`src/rtl/sd_crc_engine_pkg.sv`:
```
// Shared SD definitions: CRC generator polynomials (also used by the SD host)
// and the CRC engine state type.
package sd_crc_engine_pkg;

    localparam logic [6:0]  SD_CRC7_POLY  = 7'h09;
    localparam logic [15:0] SD_CRC16_POLY = 16'h1021;

    typedef enum logic {StAccum, StShift} crc_state_e;

endpackage

```
`src/rtl/sd_crc_lane.sv`:
```
// One CRC lane: MSB-first LFSR accumulate, or plain zero-fill left shift for
// serial emission. clear wins over shift, shift wins over accumulate.
module sd_crc_lane
    import sd_crc_engine_pkg::*;
#(
    parameter int unsigned       CRC_W = 7,
    parameter logic [CRC_W-1:0]  POLY  = SD_CRC7_POLY
) (
    input  logic             clk,
    input  logic             reset_n,
    input  logic             clear_i,
    input  logic             accum_i,
    input  logic             shift_i,
    input  logic             in_bit_i,
    output logic [CRC_W-1:0] crc_o
);

    logic [CRC_W-1:0] crc_q, crc_d;
    logic             fb;

    always_comb begin
        fb    = in_bit_i ^ crc_q[CRC_W-1];
        crc_d = crc_q;
        if (clear_i) begin
            crc_d = '0;
        end else if (shift_i) begin
            crc_d = {crc_q[CRC_W-2:0], 1'b0};
        end else if (accum_i) begin
            crc_d = {crc_q[CRC_W-2:0], 1'b0} ^ (fb ? POLY : '0);
        end
    end

    always_ff @(posedge clk or negedge reset_n) begin
        if (!reset_n) begin
            crc_q <= '0;
        end else begin
            crc_q <= crc_d;
        end
    end

    assign crc_o = crc_q;

endmodule

```
`src/rtl/sd_crc_engine.sv`:
```
// Multi-lane SD CRC engine: accumulates one serial bit per lane, then emits
// each lane's CRC MSB first, leaving the lane registers at zero.
module sd_crc_engine
    import sd_crc_engine_pkg::*;
#(
    parameter int unsigned       CRC_W = 7,
    parameter logic [CRC_W-1:0]  POLY  = SD_CRC7_POLY,
    parameter int unsigned       LANES = 1
) (
    input  logic                   clk,
    input  logic                   reset_n,
    input  logic                   clear,
    input  logic                   enable,
    input  logic [LANES-1:0]       in_bits,
    input  logic                   start_out,
    output logic [LANES*CRC_W-1:0] crc,
    output logic [LANES-1:0]       out_bits,
    output logic                   out_valid,
    output logic                   out_last,
    output logic                   busy,
    output logic                   crc_ok
);

    localparam int unsigned CntW = $clog2(CRC_W);

    crc_state_e      state_q, state_d;
    logic [CntW-1:0] cnt_q, cnt_d;
    logic            lane_accum, lane_shift;
    logic [LANES-1:0] lane_zero;

    always_ff @(posedge clk or negedge reset_n) begin
        if (!reset_n) begin
            state_q <= StAccum;
            cnt_q   <= '0;
        end else begin
            state_q <= state_d;
            cnt_q   <= cnt_d;
        end
    end

    always_comb begin
        state_d = state_q;
        cnt_d   = cnt_q;
        if (clear) begin
            state_d = StAccum;
            cnt_d   = '0;
        end else begin
            case (state_q)
                StAccum: begin
                    if (start_out) begin
                        state_d = StShift;
                        cnt_d   = CntW'(CRC_W - 1);
                    end
                end
                StShift: begin
                    // Counter parks at zero; the last bit returns us to ACCUM.
                    if (cnt_q == '0) begin
                        state_d = StAccum;
                    end else begin
                        cnt_d = cnt_q - 1'b1;
                    end
                end
                default: state_d = StAccum;
            endcase
        end
    end

    always_comb begin
        out_valid  = 1'b0;
        out_last   = 1'b0;
        busy       = 1'b0;
        lane_accum = 1'b0;
        lane_shift = 1'b0;
        case (state_q)
            StAccum: lane_accum = enable && !start_out && !clear;
            StShift: begin
                out_valid  = 1'b1;
                busy       = 1'b1;
                out_last   = (cnt_q == '0);
                lane_shift = !clear;
            end
            default: ;
        endcase
    end

    for (genvar i = 0; i < LANES; i++) begin : g_lane
        sd_crc_lane #(
            .CRC_W (CRC_W),
            .POLY  (POLY)
        ) u_lane (
            .clk      (clk),
            .reset_n  (reset_n),
            .clear_i  (clear),
            .accum_i  (lane_accum),
            .shift_i  (lane_shift),
            .in_bit_i (in_bits[i]),
            .crc_o    (crc[i*CRC_W +: CRC_W])
        );

        assign out_bits[i]  = crc[i*CRC_W + CRC_W - 1];
        assign lane_zero[i] = (crc[i*CRC_W +: CRC_W] == '0);
    end

    assign crc_ok = &lane_zero;

endmodule

```
`config.mk`:
```
export PLATFORM = ihp-sg13g2
export DESIGN_NAME = sd_crc_engine
export DESIGN_NICKNAME = d
export VERILOG_FILES = /design/src/rtl/sd_crc_engine_pkg.sv /design/src/rtl/sd_crc_lane.sv /design/src/rtl/sd_crc_engine.sv
export SDC_FILE = /design/constraint.sdc
export NUM_CORES = 1
export LEC_CHECK = 0
export BUFFER_PORTS_ARGS = -buffer_cell sg13g2_buf_4
export CORE_AREA = 18 18 81 84
export DETAILED_ROUTE_END_ITERATION = 8
export DIE_AREA = 0 0 99 102
export PLACE_DENSITY = 0.58
export REMOVE_ABC_BUFFERS = 1
export SLEW_MARGIN = 20
export SYNTH_ARGS = -nofsm -noshare
export SYNTH_HDL_FRONTEND = slang
export SYNTH_HIERARCHICAL = 1
export SYNTH_SLANG_ARGS = --single-unit
```
`constraint.sdc`:
```
create_clock -name clk -period 2.47 [get_ports clk]
set_input_delay 0.247 -clock clk [delete_from_list [all_inputs] [get_ports clk]]
set_output_delay 0.247 -clock clk [all_outputs]
set_load 0.03 [all_outputs]
```
Word-level counts from Yosys, hierarchy flattened:

Cells that the tools add are included.

* flip-flop bits (word level): 11
* bits in latches: 0
* RAM bits: 0
* memory bits (read-only): 0
* input bits: 6
* output and inout port bits: 12
* logic and storage cells: 33
* memories kept: 0

* add/subtract/negate cells: 1
* $mul: 0
* divide/modulo/power cells: 0
* magnitude comparators: 0
* eq/ne operators: 2
* shifts and indexed selects: 0
* mux-type cells: 16
* bitwise logic cells: 3
* reductions and logical operators: 8

Operators with widths (number)
* $mux 7: 3
* $mux 3: 3
* $logic_not 7->1: 1
* $mux 1: 7
* $xor 7x7->7: 1
* $ne 3x3->1 const B: 2
* $pmux 3 s2: 1
* $mux 4: 1
* $logic_not 3->1: 1
* $reduce_bool 3->1: 1
* $sub 3x1->3 const B: 1
* $logic_and 1x1->1: 2
* $logic_not 1->1: 2
* $pmux 1 s2: 1
* $reduce_and 2->1: 1
* $not 1->1: 1
* $xor 1x1->1: 1

Longest topological paths before layout:

Gate-level depths: netlist (run 1).

* word-level depth: 7
* depth in mapped cells: 6
* mapped depth without buffers: 5

Hierarchy:

Netlist (run 1), hierarchy kept.

Modules (own cells, without submodules)
* sd_crc_lane: times used 1, cells an instance 37, area an instance 647.7 µm², sequential area each 342.9 µm²
* sd_crc_engine: times used 1, cells an instance 28, area an instance 420.9 µm², sequential area each 196.0 µm²

Worst setup path before layout (run 1):

OpenSTA, ideal clock, no wires.

* kind: register -> register
* start point: register state_q
* end point: register g_lane[0].u_lane.crc_q[3]
* library setup time: 0.122 ns
* arrival time: 0.945 ns
* slack: 1.403 ns
* cell stages (with the launch flop): 6
* buffers on the path: 1
* clock period less this slack: 1.067 ns
* cell sequence: dfrbpq_1 > nor4_1 > buf_8 > nor2b_1 > nand3b_1 > nand4_1

* elaborated cells on any way between the ends: 5
* those cells by class: mux (4); reduce/logical (1)

RTL lines
* start, declared: line sd_crc_engine.sv:26 `crc_state_e state_q, state_d;`
* start signal, assigned: line sd_crc_engine.sv:33 `state_q <= StAccum;`
* start signal, assigned: line sd_crc_engine.sv:36 `state_q <= state_d;`
* $mux 1: line sd_crc_engine.sv:74 `case (state_q)`
* named net lane_accum: line sd_crc_engine.sv:28 `logic lane_accum, lane_shift;`
* $reduce_bool 3->1 (no line)
* end signal, assigned: line sd_crc_lane.sv:37 `crc_q <= crc_d;`
* end, declared: line sd_crc_lane.sv:18 `logic [CRC_W-1:0] crc_q, crc_d;`

The timed path passes the listed nets, and every way through them passes these cells.
A chain may end at the register's enable or synchronous reset.

Worst setup path in the final report (run 1):

Same ends and word-level chain as after synthesis.

==> tab_implementation.tex, run 1 <==
\begin{tabular}{lr}
\hline
Metric & Value \\
\hline
\multicolumn{2}{l}{\textbf{Cells and area}} \\
\quad \# diodes & 0 \\
\quad Final Net Count & slightly above 90 \\
\quad Post-route insts no fill & between 80 and 90 \\
\quad Area added between synthesis and finish & 23.1\% \\
\quad Proportion of layout cells with a drive suffix above 1 & 0.267 \\
\multicolumn{2}{l}{\textbf{Worst setup path}} \\
\quad Req. time, crit path & 2.53 ns \\
\quad Beginning of the worst register-to-register path & state\_q \\
\quad Count of cells along the worst register-to-register path & 5 \\
\quad Worst R2R End & g\_lane[0].u\_lane/crc\_o[3] \\
\quad Data arrival time of the worst path & 1.32 ns \\
\quad Setup crit start kind & flop \\
\quad Kind of end point of the critical path & flop \\
\quad Largest fanout of any net on the critical path & 7 \\
\quad Classification of the worst setup path & flop to flop \\
\quad Setup slack of the most critical reg-to-reg path & around 1.2 ns \\
\multicolumn{2}{l}{\textbf{CTS}} \\
\quad Clock buffers created by TritonCTS & 3 \\
\quad Clock Tree Root & buf\_2 \\
\quad Gates resized, CTS repair & 0 \\
\quad Worst-skew pair later-pin latency & 0.17 ns \\
\quad Setup repair bufs after CTS & 0 \\
\quad Buffer depth of the longest clock path & 2 \\
\quad CTS hold repair buffers & 0 \\
\quad CTS H-tree lvls & 1 \\
\quad Clock transition at the registers of the reported paths & 0.07 ns \\
\quad Clock tree from TritonCTS & built \\
\quad CTS sink cnt & 11 \\
\multicolumn{2}{l}{\textbf{Yosys}} \\
\quad Count of cell types in the netlist & 23 \\
\quad Mapped Avg Cell Area & about 16 sq um \\
\quad Post-synthesis cell area & $\sim$1100 sq um \\
\quad Sequential area share after synthesis & 0.504 \\
\quad Number of instances in the synthesized netlist & between 60 and 70 \\
\quad Number of warnings issued by yosys & 4 \\
\quad Count of state elements after synthesis & 11 \\
\multicolumn{2}{l}{\textbf{STA}} \\
\quad Setup violations, final & 0 \\
\quad Setup skew after layout & 0.00936 ns \\
\quad Slew HR & 0.834 \\
\quad Slew Viols, Final & 0 \\
\quad Hold Vio Cnt, Final & 0 \\
\quad Final Critical Period & between 1 and 1.5 ns \\
\quad Setup repair after global routing missed its margin & no \\
\quad Sum of negative setup slack & 0 ns \\
\quad Max-fanout violation count & 0 \\
\quad Measured slew at the worst slew-check pin & about 0.42 ns \\
\quad Achievable Freq & between 700 and 800 MHz \\
\quad Period Utilization, post-route & 0.513 \\
\multicolumn{2}{l}{\textbf{Routing}} \\
\quad Wire length after detailed routing & between 2000 and 2500 um \\
\quad Detailed-route vias per instance & between 6 and 7 \\
\quad Pre-antenna DRT Iters & 4 \\
\quad Post-route DRC violation count & 0 \\
\quad Iteration-0 DRC count of the detailed router & between 50 and 60 \\
\quad Wire per inst & $\sim$24 um \\
\quad Via count & about 520 \\
\quad Count of antenna-violating nets left after detailed routing & 0 \\
\multicolumn{2}{l}{\textbf{GRT}} \\
\quad Number of antenna violations at the first check in global routing & 0 \\
\quad Maximum number of pins on one net before global-route repair & 9 \\
\quad Global-route wire length before repair & around 3400 um \\
\quad Total gr overflow & 0 \\
\quad GRT Total Usage & 0.0319 \\
\quad Number of global-route vias before repair & roughly 520 \\
\multicolumn{2}{l}{\textbf{Run}} \\
\quad Maximum capacitance violations & 0 \\
\multicolumn{2}{l}{\textbf{Floorplan}} \\
\quad Taps Inserted & 0 \\
\quad I/O pins & 18 \\
\quad Chip width & 99 um \\
\quad Die footprint & approximately 10000 sq um \\
\quad Height of the die & approximately 100 um \\
\quad Core box area & between 4000 and 5000 sq um \\
\quad Initial core utilization & 0.267 \\
\quad Standard-cell row count & 17 \\
\multicolumn{2}{l}{\textbf{Place}} \\
\quad Dpl hpwl & approximately 1700 um \\
\quad Instance count after placement with tap cells included & slightly above 80 \\
\quad Number of buffer cells added on primary ports & 17 \\
\quad Routability-driven placement congestion ratio & between 0.4 and 0.5 \\
\multicolumn{2}{l}{\textbf{Worst hold path}} \\
\quad Path type of the worst min-delay path & input pin to flop \\
\quad Hold path depth & 2 \\
\quad Min-Delay Startpoint & clear \\
\quad Min-Delay Endpoint & g\_lane[0].u\_lane/crc\_o[6] \\
\multicolumn{2}{l}{\textbf{Pwr}} \\
\quad VDD IR-drop max & a little under 1000 uV \\
\quad Static leakage & 173 nW \\
\quad Power density normalized to cell area & 274 nW/um\^{}2 \\
\multicolumn{2}{l}{\textbf{Status}} \\
\quad Status & complete, no violations \\
\hline
\end{tabular}
-- Yosys cell counts --
cell / instances / share of area
or2_1: 2 / 0.017
and2_1: 1 / 0.0085
nand2_1: 7 / 0.048
nand3_1: 2 / 0.017
xnor2_1: 1 / 0.014
nand4_1: 2 / 0.020
nor2b_1: 1 / 0.0085
nor3_2: 1 / 0.015
nor2_1: 5 / 0.034
a21oi_1: 8 / 0.068
inv_1: 3 / 0.015
dfrbpq_1: 11 / 0.50
nor4_1: 1 / 0.010
nand3b_1: 2 / 0.024
nor4_2: 1 / 0.020
a22oi_1: 1 / 0.010
buf_1: 2 / 0.014
buf_8: 2 / 0.044
nor2_2: 1 / 0.010
nor3_1: 2 / 0.017
or4_1: 1 / 0.014
nand2b_1: 1 / 0.0085
o21ai_1: 7 / 0.059
-- cells in the final DEF, fill, tap and decap left out, drive strengths merged --
master and count:
buf 24, dfrbpq 11, a21oi 8, nand2 7, o21ai 7, nor2 6
inv 4, nor3 3, or2 2, nand3 2, nand3b 2, nand4 2
nor4 2, or4 1, nand2b 1, a22oi 1, xnor2 1, nor2b 1
and2 1
-- kinds of logic (layout without fill, tap and decap cells) --
group	count (synthesis)	count (layout)	synth area share
AND/OR/NAND/NOR	30	30	0.272
AO/OA/AOI/OAI	16	16	0.137
flip-flops	11	11	0.504
buffers and inverters	7	28	0.0730
XOR/XNOR	1	1	0.0136
-- how the worst max path moves through the flow --
| stage | cells past startpoint | end | startpoint |
|---|---|---|---|
| final | 5 | g_lane[0].u_lane/crc_o[3] | state_q |
| after detailed placement | 6 | g_lane[0].u_lane/crc_o[3] | clear |
| after CTS | 5 | g_lane[0].u_lane/crc_o[3] | state_q |
| after floorplan | 4 | g_lane[0].u_lane/crc_o[3] | state_q |
| after global placement | 6 | g_lane[0].u_lane/crc_o[3] | clear |
| after global routing | 5 | g_lane[0].u_lane/crc_o[3] | state_q |
-- final cells by class --
cell class	count	area (sq um)
timing repair buffer	21	276
clock inverter	1	5.44
fill	276	2690
clock buffer	3	27.2
multi-input combinational	47	452
inverter	3	16.3
sequential	11	539
-- routing by layer --
layer	part of all wire	global-route usage	routed length, um	vias up
Metal1	-	-	-	277
Metal2	0.49	0.0762	1030	237
Metal3	0.49	0.0535	1040	8
Metal4	0.014	0	29	0
Metal5	0	0	0	-
-- sequential cells by signal, summed over array words and instances, names as in the netlist --
name	cells
g_lane.u_lane/crc_o	7
cnt_q	3
state_q	1
-- where the power goes --
part           total (W)  switching (W)  internal (W)
sequential      0.000253     0.00000542      0.000247
combinational  0.0000448      0.0000252     0.0000196
clock          0.0000626      0.0000370     0.0000255
-- worst max-delay path, cell delays in order (launching register included) --
cell,delay (ns)
dfrbpq_1,0.25
nor4_1,0.40
buf_1,0.23
nor2b_1,0.13
nand3b_1,0.09
nand4_1,0.05
-- through the flow --
stage | power [W] | utilization | setup WS [ns] | hold WS [ns] | cell area (sq um)
final | 0.000360 | 0.328 | 1.20 | 0.218 | 1320
after global routing | 0.000377 | 0.328 | 1.08 | 0.202 | 1320
after CTS | 0.000363 | 0.328 | 1.23 | 0.215 | 1320
after detailed placement | 0.000302 | 0.320 | 1.17 | 0.317 | 1280
after global placement | 0.000302 | 0.320 | 1.23 | 0.317 | 1280
after floorplan | 0.000279 | - | 1.09 | 0.283 | 1010
Power figures use the tool's default switching activity.
==> inputs of run 2 (changes only) <==
--- a/config.mk
+++ b/config.mk
@@ -5,11 +5,12 @@
 export SDC_FILE = /design/constraint.sdc
 export NUM_CORES = 1
 export LEC_CHECK = 0
+export ABC_AREA = 1
 export BUFFER_PORTS_ARGS = -buffer_cell sg13g2_buf_4
 export CORE_AREA = 18 18 81 84
 export DETAILED_ROUTE_END_ITERATION = 8
 export DIE_AREA = 0 0 99 102
-export PLACE_DENSITY = 0.58
+export PLACE_DENSITY = 0.61
 export REMOVE_ABC_BUFFERS = 1
 export SLEW_MARGIN = 20
 export SYNTH_ARGS = -nofsm -noshare
==> constraint.sdc (replaced) <==
create_clock -name clk -period 1.1 [get_ports clk]
set_input_delay 0.11 -clock clk [delete_from_list [all_inputs] [get_ports clk]]
set_output_delay 0.11 -clock clk [all_outputs]
set_load 0.03 [all_outputs]
==> run 2 against run 1 <==
  * Clock skew fell by 0.0083 ns
  * Register-to-register slack got worse by 1.1 ns
  * Synthesized cell count rose by 22%
  * Die area did not move
  * Non-clock buffer count fell by 2
  * Global-route usage fell by 0.13 points
  * Final cell count rose by 15%
  * Largest cell class unchanged
  * Largest power group unchanged
==> tab_implementation.tex, run 2 <==
\begin{tabular}{lr}
\hline
Metric & Value \\
\hline
\multicolumn{2}{l}{\textbf{GRT}} \\
\quad Total gr overflow & 0 \\
\quad Maximum number of pins on one net before global-route repair & 9 \\
\quad Number of global-route vias before repair & about 540 \\
\quad Number of antenna violations at the first check in global routing & 0 \\
\quad GRT Total Usage & 0.0307 \\
\quad Global-route wire length before repair & roughly 3400 um \\
\multicolumn{2}{l}{\textbf{STA}} \\
\quad Setup violations, final & 0 \\
\quad Measured slew at the worst slew-check pin & between 0.2 and 0.25 ns \\
\quad Slew Viols, Final & 0 \\
\quad Final Critical Period & 0.972 ns \\
\quad Hold Vio Cnt, Final & 0 \\
\quad Slew HR & 0.909 \\
\quad Period Utilization, post-route & 0.884 \\
\quad Achievable Freq & slightly above 1000 MHz \\
\quad Max-fanout violation count & 0 \\
\quad Sum of negative setup slack & 0 ns \\
\quad Setup WS post-layout & approximately 0.13 ns \\
\quad Setup skew after layout & 0.00107 ns \\
\quad Setup repair after global routing missed its margin & no \\
\multicolumn{2}{l}{\textbf{Cells and area}} \\
\quad Proportion of layout cells with a drive suffix above 1 & 0.293 \\
\quad Final Net Count & about 110 \\
\quad Filler instances & 267 \\
\quad Most common library cell in the layout ignoring fill and taps & buf\_4 \\
\quad \# diodes & 0 \\
\quad Flip-flop count of the largest register, all copies and words added & 7 \\
\quad Area added between synthesis and finish & 24.4\% \\
\quad Most used cells in the layout excluding fill and tap cells & buf\_4, nand2\_1, inv\_1 \\
\multicolumn{2}{l}{\textbf{Yosys}} \\
\quad Dominant cell type by area after synthesis & dfrbpq\_1 \\
\quad Number of warnings issued by yosys & 4 \\
\quad Cell types with the highest counts after synthesis & nand2\_1, inv\_1, dfrbpq\_1 \\
\quad Area share of the largest cell type after synthesis & 0.489 \\
\quad Number of instances in the synthesized netlist & between 70 and 80 \\
\quad Count of state elements after synthesis & 11 \\
\quad Ranking of synthesized cells by area & dfrbpq\_1, nand2\_1, nand3\_1, inv\_1, o21ai\_1 \\
\quad Post-synthesis cell area & between 1000 and 1500 sq um \\
\quad Sequential area share after synthesis & 0.489 \\
\quad Most used flip-flop cell after synthesis & dfrbpq\_1 \\
\quad Most common cell in the synthesized netlist & nand2\_1 \\
\quad Mapped Avg Cell Area & around 14 sq um \\
\quad Count of cell types in the netlist & 20 \\
\multicolumn{2}{l}{\textbf{Floorplan}} \\
\quad Taps Inserted & 0 \\
\quad Chip width & 99 um \\
\quad Die footprint & $\sim$10000 sq um \\
\quad I/O pins & 18 \\
\quad Core box area & roughly 4000 sq um \\
\quad Standard-cell row count & 17 \\
\quad Height of the die & slightly above 100 um \\
\quad Initial core utilization & 0.275 \\
\multicolumn{2}{l}{\textbf{Routing}} \\
\quad Count of antenna-violating nets left after detailed routing & 0 \\
\quad Post-route DRC violation count & 0 \\
\quad Highest metal layer with signal wires & Metal4 \\
\quad Detail Route Metal4 WL & $\sim$52 um \\
\quad Detailed-route vias per instance & approximately 5.6 \\
\quad Pre-antenna DRT Iters & 4 \\
\quad Wire length after detailed routing & between 2000 and 2500 um \\
\quad Length of routed Metal3 wiring & approximately 1000 um \\
\quad Iteration-0 DRC count of the detailed router & 66 \\
\quad Routed length on Metal2 & between 900 and 1000 um \\
\quad Wire per inst & between 20 and 25 um \\
\quad Via count & approximately 550 \\
\multicolumn{2}{l}{\textbf{Place}} \\
\quad Setup slack after placement & between 0.09 and 0.1 ns \\
\quad Routability-driven placement congestion ratio & 0.493 \\
\quad Number of buffer cells added on primary ports & 17 \\
\quad Dpl hpwl & 1660 um \\
\multicolumn{2}{l}{\textbf{Worst setup path}} \\
\quad Largest stage delay on the critical path & between 0.2 and 0.25 ns \\
\quad Kind of end point of the critical path & flop \\
\quad Slowest stage cell on the critical path & dfrbpq\_2 \\
\quad Buf+Inv Stages, Crit Path & 3 \\
\quad Count of cells along the worst register-to-register path & 8 \\
\quad Setup crit start kind & flop \\
\quad Largest fanout of any net on the critical path & 7 \\
\quad Req. time, crit path & about 1.1 ns \\
\quad Setup slack of the most critical reg-to-reg path & about 0.13 ns \\
\quad Data arrival time of the worst path & $\sim$1.0 ns \\
\quad CP Depth & 8 \\
\quad Delay-heaviest family, CP & simple AND/OR/NAND/NOR gates \\
\quad Classification of the worst setup path & flop to flop \\
\quad Cell-by-cell listing of the critical path & inv\_2 > nand2b\_1 > nor3\_1 > inv\_1 > nand2\_2 > buf\_2 > nand3\_1 > o21ai\_1 \\
\multicolumn{2}{l}{\textbf{CTS}} \\
\quad Buffer depth of the longest clock path & 2 \\
\quad Clock Tree Root & buf\_2 \\
\quad Clock tree from TritonCTS & built \\
\quad CTS H-tree lvls & 1 \\
\quad Clock buffers created by TritonCTS & 3 \\
\quad Worst-skew pair later-pin latency & 0.16 ns \\
\quad CTS sink cnt & 11 \\
\quad CTS hold repair buffers & 0 \\
\quad Clock transition at the registers of the reported paths & 0.06 ns \\
\multicolumn{2}{l}{\textbf{Status}} \\
\quad Status & complete, no violations \\
\multicolumn{2}{l}{\textbf{Pwr}} \\
\quad Static leakage & between 150 and 200 nW \\
\quad VDD IR-drop max & about 4300 uV \\
\quad Power density normalized to cell area & approximately 670 nW/um\^{}2 \\
\multicolumn{2}{l}{\textbf{Run}} \\
\quad Maximum capacitance violations & 0 \\
\multicolumn{2}{l}{\textbf{Worst hold path}} \\
\quad Path type of the worst min-delay path & input pin to async pin \\
\hline
\end{tabular}
run 2: changes by cell type after synthesis, sizes merged, moves of 6 or more:
cell	before	now
a21oi	8	2
nand3	2	10
inv	3	14
nand2	7	17
run 2: cells by family after synthesis:
kind of cell | share of synthesized area
AOI/OAI and AO/OA | 0.0741
buffers and inverters | 0.0972
DFF | 0.489
and+or+nand+nor | 0.326
xor gates and xnor gates | 0.0132
run 2: cell type report:
| type | instances | area [sq um] | share of cell area |
|---|---|---|---|
| sequential | 11 | 541 | 0.395 |
| multi-input combinational | 51 | 455 | 0.332 |
| clock inverter | 1 | 5.44 | 0.00397 |
| timing repair buffer | 19 | 263 | 0.192 |
| inverter | 14 | 78.0 | 0.0570 |
| clock buffer | 3 | 27.2 | 0.0199 |
run 2: where the power goes:
part           switching (W)  internal (W)
clock network      0.0000791     0.0000571
logic               0.000104     0.0000789
registers          0.0000211      0.000580
run 2: per-layer routing:
metal / GRT usage / up-vias
Metal1: - / 295
Metal2: 0.0724 / 242
Metal3: 0.0520 / 16
Metal4: 0 / 0
Metal5: 0 / -
run 2: what timing repair did:
action / 4_1_cts / 5_1_grt
endpoints found under the setup margin: 0 / 3
setup buffers: 0 / 0
gates resized for setup: 0 / 2
run 2: worst reg2reg max path, stage by stage, from the launching register on:
cell      delay [ns]
dfrbpq_2        0.21
inv_2           0.06
nand2b_1        0.09
nor3_1          0.09
inv_1           0.07
nand2_2         0.08
buf_2           0.12
nand3_1         0.08
o21ai_1         0.05
run 2: final timing paths:
check / start / endpoint
min: reset_n / state_q
max reg2reg: state_q / g_lane[0].u_lane/crc_o[1]
max: state_q / g_lane[0].u_lane/crc_o[1]
min in group clk: clear / cnt_q[0]
max in group asynchronous: reset_n / g_lane[0].u_lane/crc_o[6]
min reg2reg: cnt_q[2] / cnt_q[2]
run 2: stage by stage:
| stage | power [W] | instances | cell area [sq um] | hold slack, ns | util |
|---|---|---|---|---|---|
| after floorplan | 0.000710 | 76 | 1070 | 0.207 | - |
| after global placement | 0.000788 | 95 | 1330 | 0.296 | 0.333 |
| after detailed placement | 0.000791 | 95 | 1330 | 0.300 | 0.333 |
| after CTS | 0.000924 | 99 | 1370 | 0.126 | 0.341 |
| after global routing | 0.000961 | 99 | 1370 | 0.115 | 0.342 |
| final | 0.000921 | 99 | 1370 | 0.127 | 0.342 |
